==> config.mk <==
export PLATFORM = ihp-sg13g2
export DESIGN_NAME = stream_unpack
export DESIGN_NICKNAME = d
export VERILOG_FILES = /design/src/rtl/stream_unpack.sv
export SDC_FILE = /design/constraint.sdc
export NUM_CORES = 1
export LEC_CHECK = 0
export BUFFER_PORTS_ARGS = -buffer_cell sg13g2_buf_2
export CELL_PAD_IN_SITES_DETAIL_PLACEMENT = 0
export CELL_PAD_IN_SITES_GLOBAL_PLACEMENT = 2
export CORE_ASPECT_RATIO = 0.8
export CORE_MARGIN = 25
export CORE_UTILIZATION = 39
export CTS_CLUSTER_SIZE = 7
export DETAILED_ROUTE_END_ITERATION = 10
export HOLD_SLACK_MARGIN = 0.15
export PLACE_DENSITY_LB_ADDON = 0.1
export SLEW_MARGIN = 20
export SYNTH_ARGS = -nofsm -noshare
export SYNTH_HDL_FRONTEND = slang
export SYNTH_SLANG_ARGS = --single-unit
export TNS_END_PERCENT = 20
==> constraint.sdc <==
create_clock -name clk -period 5.1 [get_ports clk]
set_clock_uncertainty 0.05 [all_clocks]
set_input_delay 1.02 -clock clk [delete_from_list [all_inputs] [get_ports clk]]
set_output_delay 1.02 -clock clk [all_outputs]
set_load 0.01 [all_outputs]
==> src/rtl/stream_unpack.sv <==
// Purpose : splits a header/payload word stream into per-channel entries tagged with channel and last-of-frame.
// Latency : 1 cycle from input handshake to o_valid (single output register stage).
// Backpressure: s_ready = !o_valid || o_ready; headers and dropped words also wait on the output stage.
//
// Ports:
//   clk, reset          single clock, asynchronous active-high reset
//   s_valid/s_ready     inbound word handshake; s_data is {addr, data} or a header word
//                       (header: s_data[31:16] == DATA_HEAD, s_data[15:0] = channel id)
//   max_count           payload words per frame (0 = unlimited), sampled when a header is taken
//   o_valid/o_ready     decoded-entry handshake; o_channel/o_addr/o_data/o_last the entry
//   frame_err           one-cycle pulse: dropped word, bad-channel header or short frame
//   seq_err             one-cycle pulse: header channel out of round-robin order
//   frame_cnt           number of o_last entries handed off, wraps at 2^32
//
// Optional feature: define UNPACK_SEQ_CHECK_EN to build the channel-sequence checker;
// without it seq_err is tied low and no sequence state exists.
// The header tag lives in bits [31:16], so ADDR_WIDTH+DATA_WIDTH must be at least 32.

module stream_unpack #(
    parameter int          ADDR_WIDTH = 16,
    parameter int          DATA_WIDTH = 16,
    parameter int          CHANNEL    = 8,
    parameter logic [15:0] DATA_HEAD  = 16'hA5A5
) (
    input  logic                             clk,
    input  logic                             reset,
    input  logic                             s_valid,
    output logic                             s_ready,
    input  logic [ADDR_WIDTH+DATA_WIDTH-1:0] s_data,
    input  logic [31:0]                      max_count,
    output logic                             o_valid,
    input  logic                             o_ready,
    output logic [15:0]                      o_channel,
    output logic [ADDR_WIDTH-1:0]            o_addr,
    output logic [DATA_WIDTH-1:0]            o_data,
    output logic                             o_last,
    output logic                             frame_err,
    output logic                             seq_err,
    output logic [31:0]                      frame_cnt
);

    localparam int          W      = ADDR_WIDTH + DATA_WIDTH;
    localparam logic [16:0] CH_LIM = 17'(CHANNEL);

    typedef enum logic {IDLE, BODY} state_t;

    state_t      state_q, state_d;
    logic [15:0] chan_q;
    logic [31:0] max_q;
    logic [31:0] cnt_q;

    logic        in_fire;
    logic        is_head;
    logic [15:0] hdr_ch;
    logic        ch_ok;

    // FSM decisions for the word being consumed this cycle
    logic        take_hdr;
    logic        emit;
    logic        emit_last;
    logic        ferr_d;

    assign s_ready = !o_valid || o_ready;
    assign in_fire = s_valid && s_ready;
    assign is_head = (s_data[31:16] == DATA_HEAD);
    assign hdr_ch  = s_data[15:0];
    assign ch_ok   = (hdr_ch != 16'd0) && ({1'b0, hdr_ch} < CH_LIM);

    always_ff @(posedge clk or posedge reset) begin
        if (reset) begin
            state_q <= IDLE;
        end else begin
            state_q <= state_d;
        end
    end

    always_comb begin
        state_d   = state_q;
        take_hdr  = 1'b0;
        emit      = 1'b0;
        emit_last = 1'b0;
        ferr_d    = 1'b0;
        if (in_fire) begin
            case (state_q)
                IDLE: begin
                    if (is_head && ch_ok) begin
                        take_hdr = 1'b1;
                        state_d  = BODY;
                    end else begin
                        // stray payload or bad header: swallow it and flag
                        ferr_d = 1'b1;
                    end
                end
                BODY: begin
                    if (is_head) begin
                        if (ch_ok) begin
                            take_hdr = 1'b1;
                            state_d  = BODY;
                            // a bounded frame cut short by a new header
                            ferr_d   = (max_q != 32'd0) && (cnt_q != max_q);
                        end else begin
                            ferr_d  = 1'b1;
                            state_d = IDLE;
                        end
                    end else begin
                        emit      = 1'b1;
                        emit_last = (max_q != 32'd0) && ((cnt_q + 32'd1) == max_q);
                        if (emit_last) begin
                            state_d = IDLE;
                        end
                    end
                end
                default: state_d = IDLE;
            endcase
        end
    end

    // frame context: channel, length limit and running word count
    always_ff @(posedge clk or posedge reset) begin
        if (reset) begin
            chan_q <= 16'd0;
            max_q  <= 32'd0;
            cnt_q  <= 32'd0;
        end else if (take_hdr) begin
            chan_q <= hdr_ch;
            max_q  <= max_count;
            cnt_q  <= 32'd0;
        end else if (emit) begin
            cnt_q  <= cnt_q + 32'd1;
        end
    end

    // output register stage; fields only load with a new entry so they hold while stalled
    always_ff @(posedge clk or posedge reset) begin
        if (reset) begin
            o_valid   <= 1'b0;
            o_last    <= 1'b0;
            o_channel <= 16'd0;
            o_addr    <= '0;
            o_data    <= '0;
        end else if (s_ready) begin
            o_valid <= emit;
            if (emit) begin
                o_last    <= emit_last;
                o_channel <= chan_q;
                o_addr    <= s_data[W-1:DATA_WIDTH];
                o_data    <= s_data[DATA_WIDTH-1:0];
            end
        end
    end

    always_ff @(posedge clk or posedge reset) begin
        if (reset) begin
            frame_err <= 1'b0;
            frame_cnt <= 32'd0;
        end else begin
            frame_err <= ferr_d;
            if (o_valid && o_ready && o_last) begin
                frame_cnt <= frame_cnt + 32'd1;
            end
        end
    end

`ifdef UNPACK_SEQ_CHECK_EN
    localparam logic [15:0] CH_MAX = 16'(CHANNEL - 1);

    // seq_have_q stays low until the first accepted header, so that one matches anything
    logic        seq_have_q;
    logic [15:0] seq_prev_q;
    logic [15:0] seq_exp;

    assign seq_exp = (seq_prev_q == CH_MAX) ? 16'd1 : (seq_prev_q + 16'd1);

    always_ff @(posedge clk or posedge reset) begin
        if (reset) begin
            seq_have_q <= 1'b0;
            seq_prev_q <= 16'd0;
            seq_err    <= 1'b0;
        end else begin
            seq_err <= take_hdr && seq_have_q && (hdr_ch != seq_exp);
            if (take_hdr) begin
                seq_have_q <= 1'b1;
                seq_prev_q <= hdr_ch;
            end
        end
    end
`else
    assign seq_err = 1'b0;
`endif

endmodule
==> results.py, run 1 <==
metrics = {
    "layout": {
        "syn_to_final_growth_pct": 19.5,
        "regArea_sq_mm": 0.00803,
        "layout-drive-gt1-share": 0.215,
        "fillerInstances": 2106,
        "n_antenna_cell": 0,
        "final_area_sq_mm": 0.0175,
        "fin_nets": 1022,
        "fin_util": 0.476,
        "multiInputGateArea_sq_mm": 0.00603,
        "final_cells": 956,
    },
    "drt": {
        "vias": 5981,
        "wl_metal4_um": 396,
        "wl_metal3_mm": 14.5,
        "wl_metal2_mm": 17.5,
        "drc": 0,
        "dr.pass1.iters": 4,
        "drt_wl_total_mm": 32.4,
        "vias_per_cell": 6.26,
        "highest_layer": "Metal4",
        "wl_per_cell_um": 33.9,
        "drt_iter0_markers": 251,
        "postRouteAntennaNets": 0,
    },
    "sta": {
        "drv_fanout": 1,
        "rsz0062_at_grt": "false",
        "drv_slew": 0,
        "fin_tns_setup_ns": 0,
        "worst_pin_slew_ns": 0.501,
        "relSlewSlack": 0.800,
        "hold_viol": 0,
        "min_period_over_period": 0.557,
        "setup_violations": 0,
        "fmax_ghz": 0.352,
        "period_needed_ns": 2.84,
    },
    "cts": {
        "cts_sinks": 164,
        "clkLatencyLatePin_ns": 0.37,
        "cts_tree": "done",
        "postCtsSetupBuffers": 0,
        "cts_resized": 0,
        "cts.clk_slew.worst_paths_ns": 0.03,
        "htree_levels": 5,
        "cts_root_buf": "buf_8",
        "tritoncts.num_buffers": 49,
        "clockBufferDepth": 3,
        "postCtsHoldBufs": 0,
    },
    "floorplan": {
        "die-area_sq_mm": 0.0595,
        "ios": 153,
        "die_h_um": 223,
        "core_area_sq_mm": 0.0367,
        "n_tap_cell": 0,
        "die_w_um": 267,
        "start_util": 0.398,
        "rows": 45,
    },
    "synthesis": {
        "syn_inst": 748,
        "seq_area_frac_synth": 0.549,
        "synth_area_leaders": "dfrbpq_1 55%, mux2_1 9.8%, xnor2_1 6.4%, xor2_1 3.1%, nor2_1 2.6%",
        "yosysTopAreaCell": "dfrbpq_1",
        "avgSynthCellArea_sq_um": 19.6,
        "ys_ff_latch": 164,
        "ys_types": 34,
        "synth_top_area_frac": 0.549,
        "syn-cell-area_sq_mm": 0.0146,
        "synth_ff_type": "dfrbpq_1",
        "synth_nets": 816,
        "synth.most_common_cell": "dfrbpq_1",
        "ys_top_cells_by_count": "164 x dfrbpq_1, 79 x mux2_1, 65 x xnor2_1",
        "yosysWarnings": 1,
    },
    "place": {
        "dpl_cell_area_sq_mm": 0.0160,
        "post-place-cells": 903,
        "place_congestion": 0.527,
        "io_buffers": 151,
        "dpl.hpwl_mm": 25.8,
    },
    "critical_path": {
        "ff2ff_path_depth": 8,
        "worstReg2RegEnd": "state_q",
        "rr_startpoint": "cnt_q[9]",
        "start_kind": "primary input",
        "cp.arrival_ns": 3.04,
        "required_ns": 5.30,
        "path_max_fanout": 8,
        "cp-end-kind": "flip-flop",
        "timing.reg2reg.setup_slack_ns": 2.81,
        "path_class": "in2reg",
    },
    "grt": {
        "grtUsageTotal": 0.0715,
        "grt_max_degree": 17,
        "grt_pass1_vias": 6505,
        "grt.overflow.total": 0,
        "antenna_found_initial": 0,
        "grt_pass1_wl_mm": 49.2,
    },
    "min_path": {
        "whs_endpoint": "chan_q[9]",
        "hp-start": "chan_q[9]",
        "hold_depth": 1,
        "min_path_type": "reg2reg",
    },
    "status": {
        "violations": "max-fanout violations",
        "status": "finished, violations left",
    },
    "pwr": {
        "cellLeakagePower_nw": 1310,
        "p_per_area_mw_per_mm2": 194,
        "ir_drop_mv": 4.90,
        "design_power_total_mw": 3.39,
    },
    "flow_run": {
        "max-cap-violations": 0,
    },
}
-- cell usage in the layout (no fill, tap or decap) --
cell and n:
nor4_1 14, inv_1 27, buf_1 54, buf_16 16, nand3_1 31, or2_1 2, xor2_1 31, nand2_1 48
o21ai_1 34, a22oi_1 3, a221oi_1 2, a21o_1 6, mux4_1 1, and4_1 10, or3_1 1, buf_2 151
a21oi_1 10, or4_1 2, nor2b_1 19, nor2_1 52, and3_1 10, dfrbpq_1 164, nor3_1 14, and2_1 22
buf_8 33, mux2_1 79, nand4_1 34, xnor2_1 65, nand2b_1 7, nor4_2 3, nor3_2 3, tielo 1
nand3b_1 7
-- per-layer routing --
| layer | GRT usage | vias to the layer above |
|---|---|---|
| Metal3 | 0.116 | 77 |
| Metal1 | - | 3111 |
| Metal5 | 0 | - |
| Metal2 | 0.176 | 2793 |
| Metal4 | 0 | 0 |
-- layout make-up --
| type | count | area share |
|---|---|---|
| flip-flops and latches | 164 | 0.460 |
| inverters | 23 | 0.00716 |
| clock buffers | 49 | 0.0860 |
| repair buffers | 205 | 0.101 |
| tie cells | 1 | 0.000415 |
| clock inverters | 4 | 0.00125 |
| multi-input cells | 510 | 0.345 |
-- worst max-delay path by stage --
| stage | end | slack, ns | from | cells after the start |
|---|---|---|---|---|
| finish | max_q[2] | 2.26 | s_data[21] | 9 |
| global route | max_q[1] | 2.08 | s_data[21] | 9 |
| CTS | max_q[9] | 2.23 | s_data[21] | 9 |
| detailed placement | max_q[9] | 1.85 | s_data[21] | 9 |
| global placement | max_q[9] | 1.96 | s_data[21] | 9 |
| floorplan | chan_q[0] | 1.03 | reset | 1 |
-- power by group --
group          total (mW)  switching, mW  internal (mW)
Combinational       0.166         0.0818         0.0841
Clock                1.36          0.425          0.932
Sequential           1.87         0.0249           1.84
-- registers in the layout, summed over array words and instances (netlist names), 16 cells and up --
name / cells
cnt_q: 32
max_q: 32
o_addr: 16
o_channel: 16
frame_cnt: 32
chan_q: 16
o_data: 16
-- worst max-delay path, cell delays in order --
cell and delay (ns):
buf_2 0.05, inv_1 0.04, nor4_1 0.16, nand4_1 0.38
nor4_1 0.48, buf_1 0.25, buf_1 0.20, buf_1 0.24
mux2_1 0.21
-- through the flow --
step,worst slack (ns),hold slack (ns)
4_1_cts,2.23,0.226
3_5_place_dp,1.85,0.218
6_report,2.26,0.224
2_1_floorplan,1.03,0.207
5_1_grt,2.08,0.229
3_3_place_gp,1.96,0.215
-- kinds of logic (layout without fill, tap and decap cells) --
logic type	after synthesis	count (layout)	share of synthesized area
AND/OR/NAND/NOR	279	279	0.180
buffers and inverters	73	281	0.0384
flip-flops	164	164	0.549
other	1	1	0.000496
XOR/XNOR	96	96	0.0952
multiplexers	80	80	0.101
AO/OA/AOI/OAI	55	55	0.0367
No activity file was read; power rests on OpenSTA's default activity.
==> run 2, diff against run 1 <==
- ABC_AREA: unset -> 1
- CORE_UTILIZATION: 39 -> 34
- clock period: 5.1 -> 2.5 ns (I/O delays scaled with it)
==> results.py, run 2 <==
metrics = {
    "place": {
        "dpl.hpwl_mm": 25.1,
        "place_congestion": 0.549,
        "io_buffers": 151,
        "preCtsSetupSlack_ns": 0.0349,
    },
    "floorplan": {
        "die-area_sq_mm": 0.0653,
        "core_area_sq_mm": 0.0415,
        "die_h_um": 234,
        "start_util": 0.345,
        "n_tap_cell": 0,
        "ios": 153,
        "die_w_um": 280,
        "rows": 48,
    },
    "synthesis": {
        "synth_nets": 902,
        "synth_ff_type": "dfrbpq_1",
        "ys_ff_latch": 164,
        "syn_inst": 834,
        "avgSynthCellArea_sq_um": 17.2,
        "yosysWarnings": 1,
        "synth_top_area_frac": 0.560,
        "seq_area_frac_synth": 0.560,
        "ys_top_cells_by_count": "164 x dfrbpq_1, 107 x inv_1, 105 x nor2_1",
        "yosysTopAreaCell": "dfrbpq_1",
        "ys_types": 28,
        "syn-cell-area_sq_mm": 0.0143,
        "synth_area_leaders": "dfrbpq_1 56%, xnor2_1 5.8%, nor2_1 5.3%, mux2_1 4.9%, inv_1 4.1%",
        "synth.most_common_cell": "dfrbpq_1",
    },
    "critical_path": {
        "timing.reg2reg.setup_slack_ns": 0.11,
        "required_ns": 2.69,
        "cp-end-kind": "flip-flop",
        "path_class": "reg2reg",
        "crit_path_start": "cnt_q[0]",
        "worstReg2RegEnd": "cnt_q[30]",
        "worstSetupEndpoint": "cnt_q[30]",
        "start_kind": "flip-flop",
        "cp.arrival_ns": 2.58,
        "rr_startpoint": "cnt_q[0]",
        "ff2ff_path_depth": 16,
        "path_max_fanout": 4,
    },
    "drt": {
        "dr.pass1.iters": 4,
        "drc": 0,
        "postRouteAntennaNets": 0,
        "drt_iter0_markers": 233,
        "drt_wl_total_mm": 31.6,
        "vias_per_cell": 5.65,
        "wl_per_cell_um": 28.6,
        "vias": 6260,
    },
    "cts": {
        "cts.clk_slew.worst_paths_ns": 0.03,
        "cts_tree": "done",
        "tritoncts.num_buffers": 49,
        "htree_levels": 5,
        "cts_root_buf": "buf_8",
        "postCtsHoldBufs": 0,
        "clockBufferDepth": 3,
        "clkLatencyLatePin_ns": 0.37,
        "cts_sinks": 164,
    },
    "sta": {
        "relSlewSlack": 0.865,
        "worst_pin_slew_ns": 0.340,
        "period_needed_ns": 2.39,
        "fmax_ghz": 0.418,
        "min_period_over_period": 0.956,
        "rsz0062_at_grt": "true",
        "drv_slew": 0,
        "fin_ws_ns": 0.110,
        "drv_fanout": 1,
        "hold_viol": 0,
        "setup_violations": 0,
    },
    "layout": {
        "final_common_cell": "dfrbpq_1",
        "syn_to_final_growth_pct": 24.4,
        "reg_top3": "cnt_q (32), frame_cnt (32), max_q (32)",
        "fin_nets": 1173,
        "fillerInstances": 2554,
        "n_antenna_cell": 0,
        "layout_common_cells": "161 x dfrbpq_1, 160 x buf_2, 109 x inv_1",
        "layout-drive-gt1-share": 0.223,
    },
    "pwr": {
        "p_per_area_mw_per_mm2": 356,
        "cellLeakagePower_nw": 1580,
        "ir_drop_mv": 5.61,
        "design_power_total_mw": 6.35,
    },
    "min_path": {
        "hold_depth": 2,
        "min_path_type": "reg2reg",
    },
    "grt": {
        "grt_max_degree": 17,
        "grt.overflow.total": 0,
        "grtUsageTotal": 0.0641,
        "antenna_found_initial": 0,
        "grt_pass1_vias": 6824,
        "grt_pass1_wl_mm": 48.1,
    },
    "status": {
        "status": "finished, violations left",
        "violations": "max-fanout violations",
    },
    "flow_run": {
        "max-cap-violations": 0,
    },
}
## run 2: cell types whose count changed after synthesis, moves of 14 or more
cell	change
inv_1	+84
a21oi_1	+54
mux2_1	-40
nor2_1	+53
and2_1	-20
nand2_1	+20
nor3_1	+14
## run 2: cell families after synthesis
family / Yosys count / synth area share
and+or+nand+nor: 322 / 0.192
DFF: 164 / 0.560
buffers and inverters: 139 / 0.0600
AOI/OAI and AO/OA: 92 / 0.0593
xor gates and xnor gates: 77 / 0.0780
muxes: 39 / 0.0494
other: 1 / 0.000506
## run 2: how the worst min path moves through the flow
| stage | slack (ns) | to | startpoint |
|---|---|---|---|
| floorplan | 0.20 | chan_q[10] | chan_q[10] |
| global placement | 0.22 | chan_q[7] | chan_q[7] |
| detailed placement | 0.22 | chan_q[7] | chan_q[7] |
| CTS | 0.23 | chan_q[10] | chan_q[10] |
| global route | 0.22 | max_q[0] | max_count[0] |
| finish | 0.22 | chan_q[10] | chan_q[10] |
## run 2: per-layer routing
layer	global-route usage	vias up	routed length, um
Metal1	-	3399	-
Metal2	0.149	2833	16500
Metal3	0.111	26	14900
Metal4	0	2	83
Metal5	0	-	31
## run 2: final cells by class
cell class | instances | area [sq um] | area share
timing repair buffer | 251 | 2170 | 0.122
multi-input combinational | 530 | 5500 | 0.308
tie | 1 | 7.26 | 0.000407
inverter | 108 | 593 | 0.0333
sequential | 164 | 8040 | 0.451
clock inverter | 4 | 21.8 | 0.00122
clock buffer | 49 | 1500 | 0.0843
## run 2: metrics by stage
stage                     std cells  hold WS (ns)   util  area [sq um]  TNS, ns
after floorplan                 834         0.204      -         14300        0
after global placement         1039         0.217  0.388         16100        0
after detailed placement       1039         0.218  0.388         16100        0
after CTS                      1092         0.227  0.424         17600        0
after global routing           1107         0.222  0.429         17800   -0.270
final                          1107         0.222  0.429         17800        0
## run 2: where the power goes
part / switching (mW) / internal, mW
clock network: 0.870 / 1.90
registers: 0.000246 / 3.48
logic: 0.0574 / 0.0376
total: 0.928 / 5.42
## run 2: repair_timing
action / in CTS / in global routing
gates resized for setup: 0 / 21
setup endpoints to repair: 0 / 8
hold endpoints to repair: 0 / 0
setup buffers: 0 / 15
## run 2: worst max-delay path: stages (launching register included)
cell      delay, ns
dfrbpq_2       0.20
nand2_2        0.07
nor2b_2        0.08
nand4_1        0.19
nor3_2         0.12
nand4_1        0.20
nor3_2         0.14
nand4_1        0.18
nor3_2         0.14
nand4_1        0.20
nor3_2         0.21
inv_2          0.07
nor2_2         0.06
nand3_1        0.10
nor2_1         0.10
a21oi_1        0.08
nor3_1         0.07
==> run 3, diff against run 2 <==
- CAP_MARGIN: unset -> 20
- CORE_UTILIZATION: 34 -> 37
- clock period: 2.5 -> 2.4 ns (I/O delays scaled with it)
==> results.py, run 3 (synthesis results as in run 2) <==
metrics = {
    "cts": {
        "cts_sinks": 164,
        "clkLatencyLatePin_ns": 0.38,
        "cts.clk_slew.worst_paths_ns": 0.03,
        "cts_tree": "done",
        "tritoncts.num_buffers": 49,
        "cts_root_buf": "buf_8",
        "clockBufferDepth": 3,
        "htree_levels": 5,
    },
    "sta": {
        "rsz0062_at_grt": "true",
        "fin_ws_ns": 0.0113,
        "drv_fanout": 1,
        "relSlewSlack": 0.886,
        "fin_tns_setup_ns": 0,
        "setup_violations": 0,
        "fmax_ghz": 0.419,
        "hold_viol": 0,
        "min_period_over_period": 0.995,
        "whs_ns": 0.222,
        "worst_pin_slew_ns": 0.285,
        "period_needed_ns": 2.39,
        "drv_slew": 0,
    },
    "grt": {
        "grt_max_degree": 17,
        "grtUsageTotal": 0.0672,
        "grt_pass1_vias": 6920,
        "grt_pass1_wl_mm": 47.5,
        "antenna_found_initial": 0,
        "grt.overflow.total": 0,
    },
    "layout": {
        "n_antenna_cell": 0,
        "layout-drive-gt1-share": 0.212,
        "fin_util": 0.469,
        "layout_common_cells": "165 x buf_2, 163 x dfrbpq_1, 110 x inv_1",
        "final_cells": 1121,
        "multiInputGateArea_sq_mm": 0.00546,
        "syn_to_final_growth_pct": 24.7,
        "fin_nets": 1187,
        "final_area_sq_mm": 0.0179,
        "final_common_cell": "buf_2",
        "fillerInstances": 2315,
        "regArea_sq_mm": 0.00804,
        "reg_top3": "cnt_q (32), frame_cnt (32), max_q (32)",
    },
    "critical_path": {
        "cp-end-kind": "flip-flop",
        "rr_startpoint": "cnt_q[1]",
        "start_kind": "flip-flop",
        "timing.reg2reg.setup_slack_ns": 0.01,
        "cp_top_family": "simple AND/OR/NAND/NOR gates",
        "critPathBufInv": 3,
        "max_stage_delay_ns": 0.19,
        "path_cells": "buf_1 -> nand3_1 -> nor3_2 -> nand4_1 -> buf_2 -> nor3_2 -> nand4_1 -> nor3_2 -> nand4_1 -> nor3_2 -> buf_2 -> nand2b_1 -> xnor2_1 -> nor2b_1 -> nand2_1 -> nor2_1 -> nand3_1 -> nand2_1 -> nand2_2",
        "cp.arrival_ns": 2.59,
        "slowest_stage": "dfrbpq_1",
        "worstReg2RegEnd": "state_q",
        "path_max_fanout": 5,
        "ff2ff_path_depth": 19,
        "required_ns": 2.60,
        "path_class": "reg2reg",
        "cp_common_cell": "nor3_2",
    },
    "floorplan": {
        "rows": 46,
        "core_area_sq_mm": 0.0381,
        "ios": 153,
        "die_w_um": 270,
        "die-area_sq_mm": 0.0611,
        "start_util": 0.376,
        "die_h_um": 226,
        "n_tap_cell": 0,
    },
    "place": {
        "io_buffers": 151,
        "dpl.hpwl_mm": 24.6,
        "preCtsSetupSlack_ns": -0.0416,
        "dpl_cell_area_sq_mm": 0.0162,
        "place_congestion": 0.539,
        "post-place-cells": 1058,
    },
    "status": {
        "violations": "max-fanout violations",
        "status": "finished, violations left",
    },
    "pwr": {
        "ir_drop_mv": 7.17,
        "cellLeakagePower_nw": 1360,
        "design_power_total_mw": 6.60,
        "p_per_area_mw_per_mm2": 369,
    },
    "min_path": {
        "whs_endpoint": "chan_q[6]",
        "hold_depth": 2,
        "min_path_type": "reg2reg",
        "hp-start": "chan_q[6]",
    },
    "drt": {
        "drt_iter0_markers": 173,
        "drt_wl_total_mm": 31.0,
        "dr.pass1.iters": 4,
        "vias": 6236,
        "wl_per_cell_um": 27.6,
        "vias_per_cell": 5.56,
        "drc": 0,
        "postRouteAntennaNets": 0,
    },
    "flow_run": {
        "max-cap-violations": 0,
    },
}
-- run 3: changes by cell type in the layout (fill, tap and decap cells not counted), moves of 2 or more --
cell,delta
nor2_2,-2
nor2_1,+2
nand2_2,-6
dfrbpq_2,-2
dfrbpq_1,+2
buf_1,+10
nand2_1,+6
buf_2,+5
-- run 3: worst max path at each step --
stage                        start         to  slack (ns)  depth (start not counted)
after global routing      cnt_q[1]    state_q       -0.18                         19
after floorplan           cnt_q[0]    state_q       -0.04                         18
final                     cnt_q[1]    state_q        0.01                         19
after detailed placement  cnt_q[1]  cnt_q[30]       -0.04                         16
after global placement    cnt_q[1]    state_q        0.06                         19
after CTS                 cnt_q[4]    state_q       0.008                         19
-- run 3: worst register-to-register path, delay by kind of cell (launching register included) --
| family | cells | stage delay (ns) |
|---|---|---|
| buf+inv | 3 | 0.32 |
| simple gates | 15 | 1.59 |
| xor+xnor | 1 | 0.11 |
| flops | 1 | 0.19 |
-- run 3: timing repair --
| action | 4_1_cts | 5_1_grt |
|---|---|---|
| setup endpoints to repair | 3 | 7 |
| endpoints found under the hold margin | 0 | 0 |
| gates resized for setup | 1 | 9 |
| hold buffers | 0 | 0 |
| pin swaps | 3 | 8 |
| setup buffers | 2 | 8 |
-- run 3: cell type report --
type                            instances  share of cell area
Tie cell                                1            0.000406
Multi-Input combinational cell        530               0.305
Clock inverter                          4             0.00122
Timing Repair Buffer                  265               0.127
Inverter                              108              0.0331
Clock buffer                           49              0.0841
Sequential cell                       164               0.449
-- run 3: report_power, final --
part	switching, mW	internal, mW
Clock	0.895	1.98
Sequential	0.000282	3.62
Combinational	0.0589	0.0390
Total	0.954	5.64
-- run 3: metal layers --
layer,GRT usage,wire length [um],vias to the layer above
Metal3,0.114,14300,44
Metal4,0,285,0
Metal2,0.159,16300,2768
Metal5,0,0,-
Metal1,-,-,3424
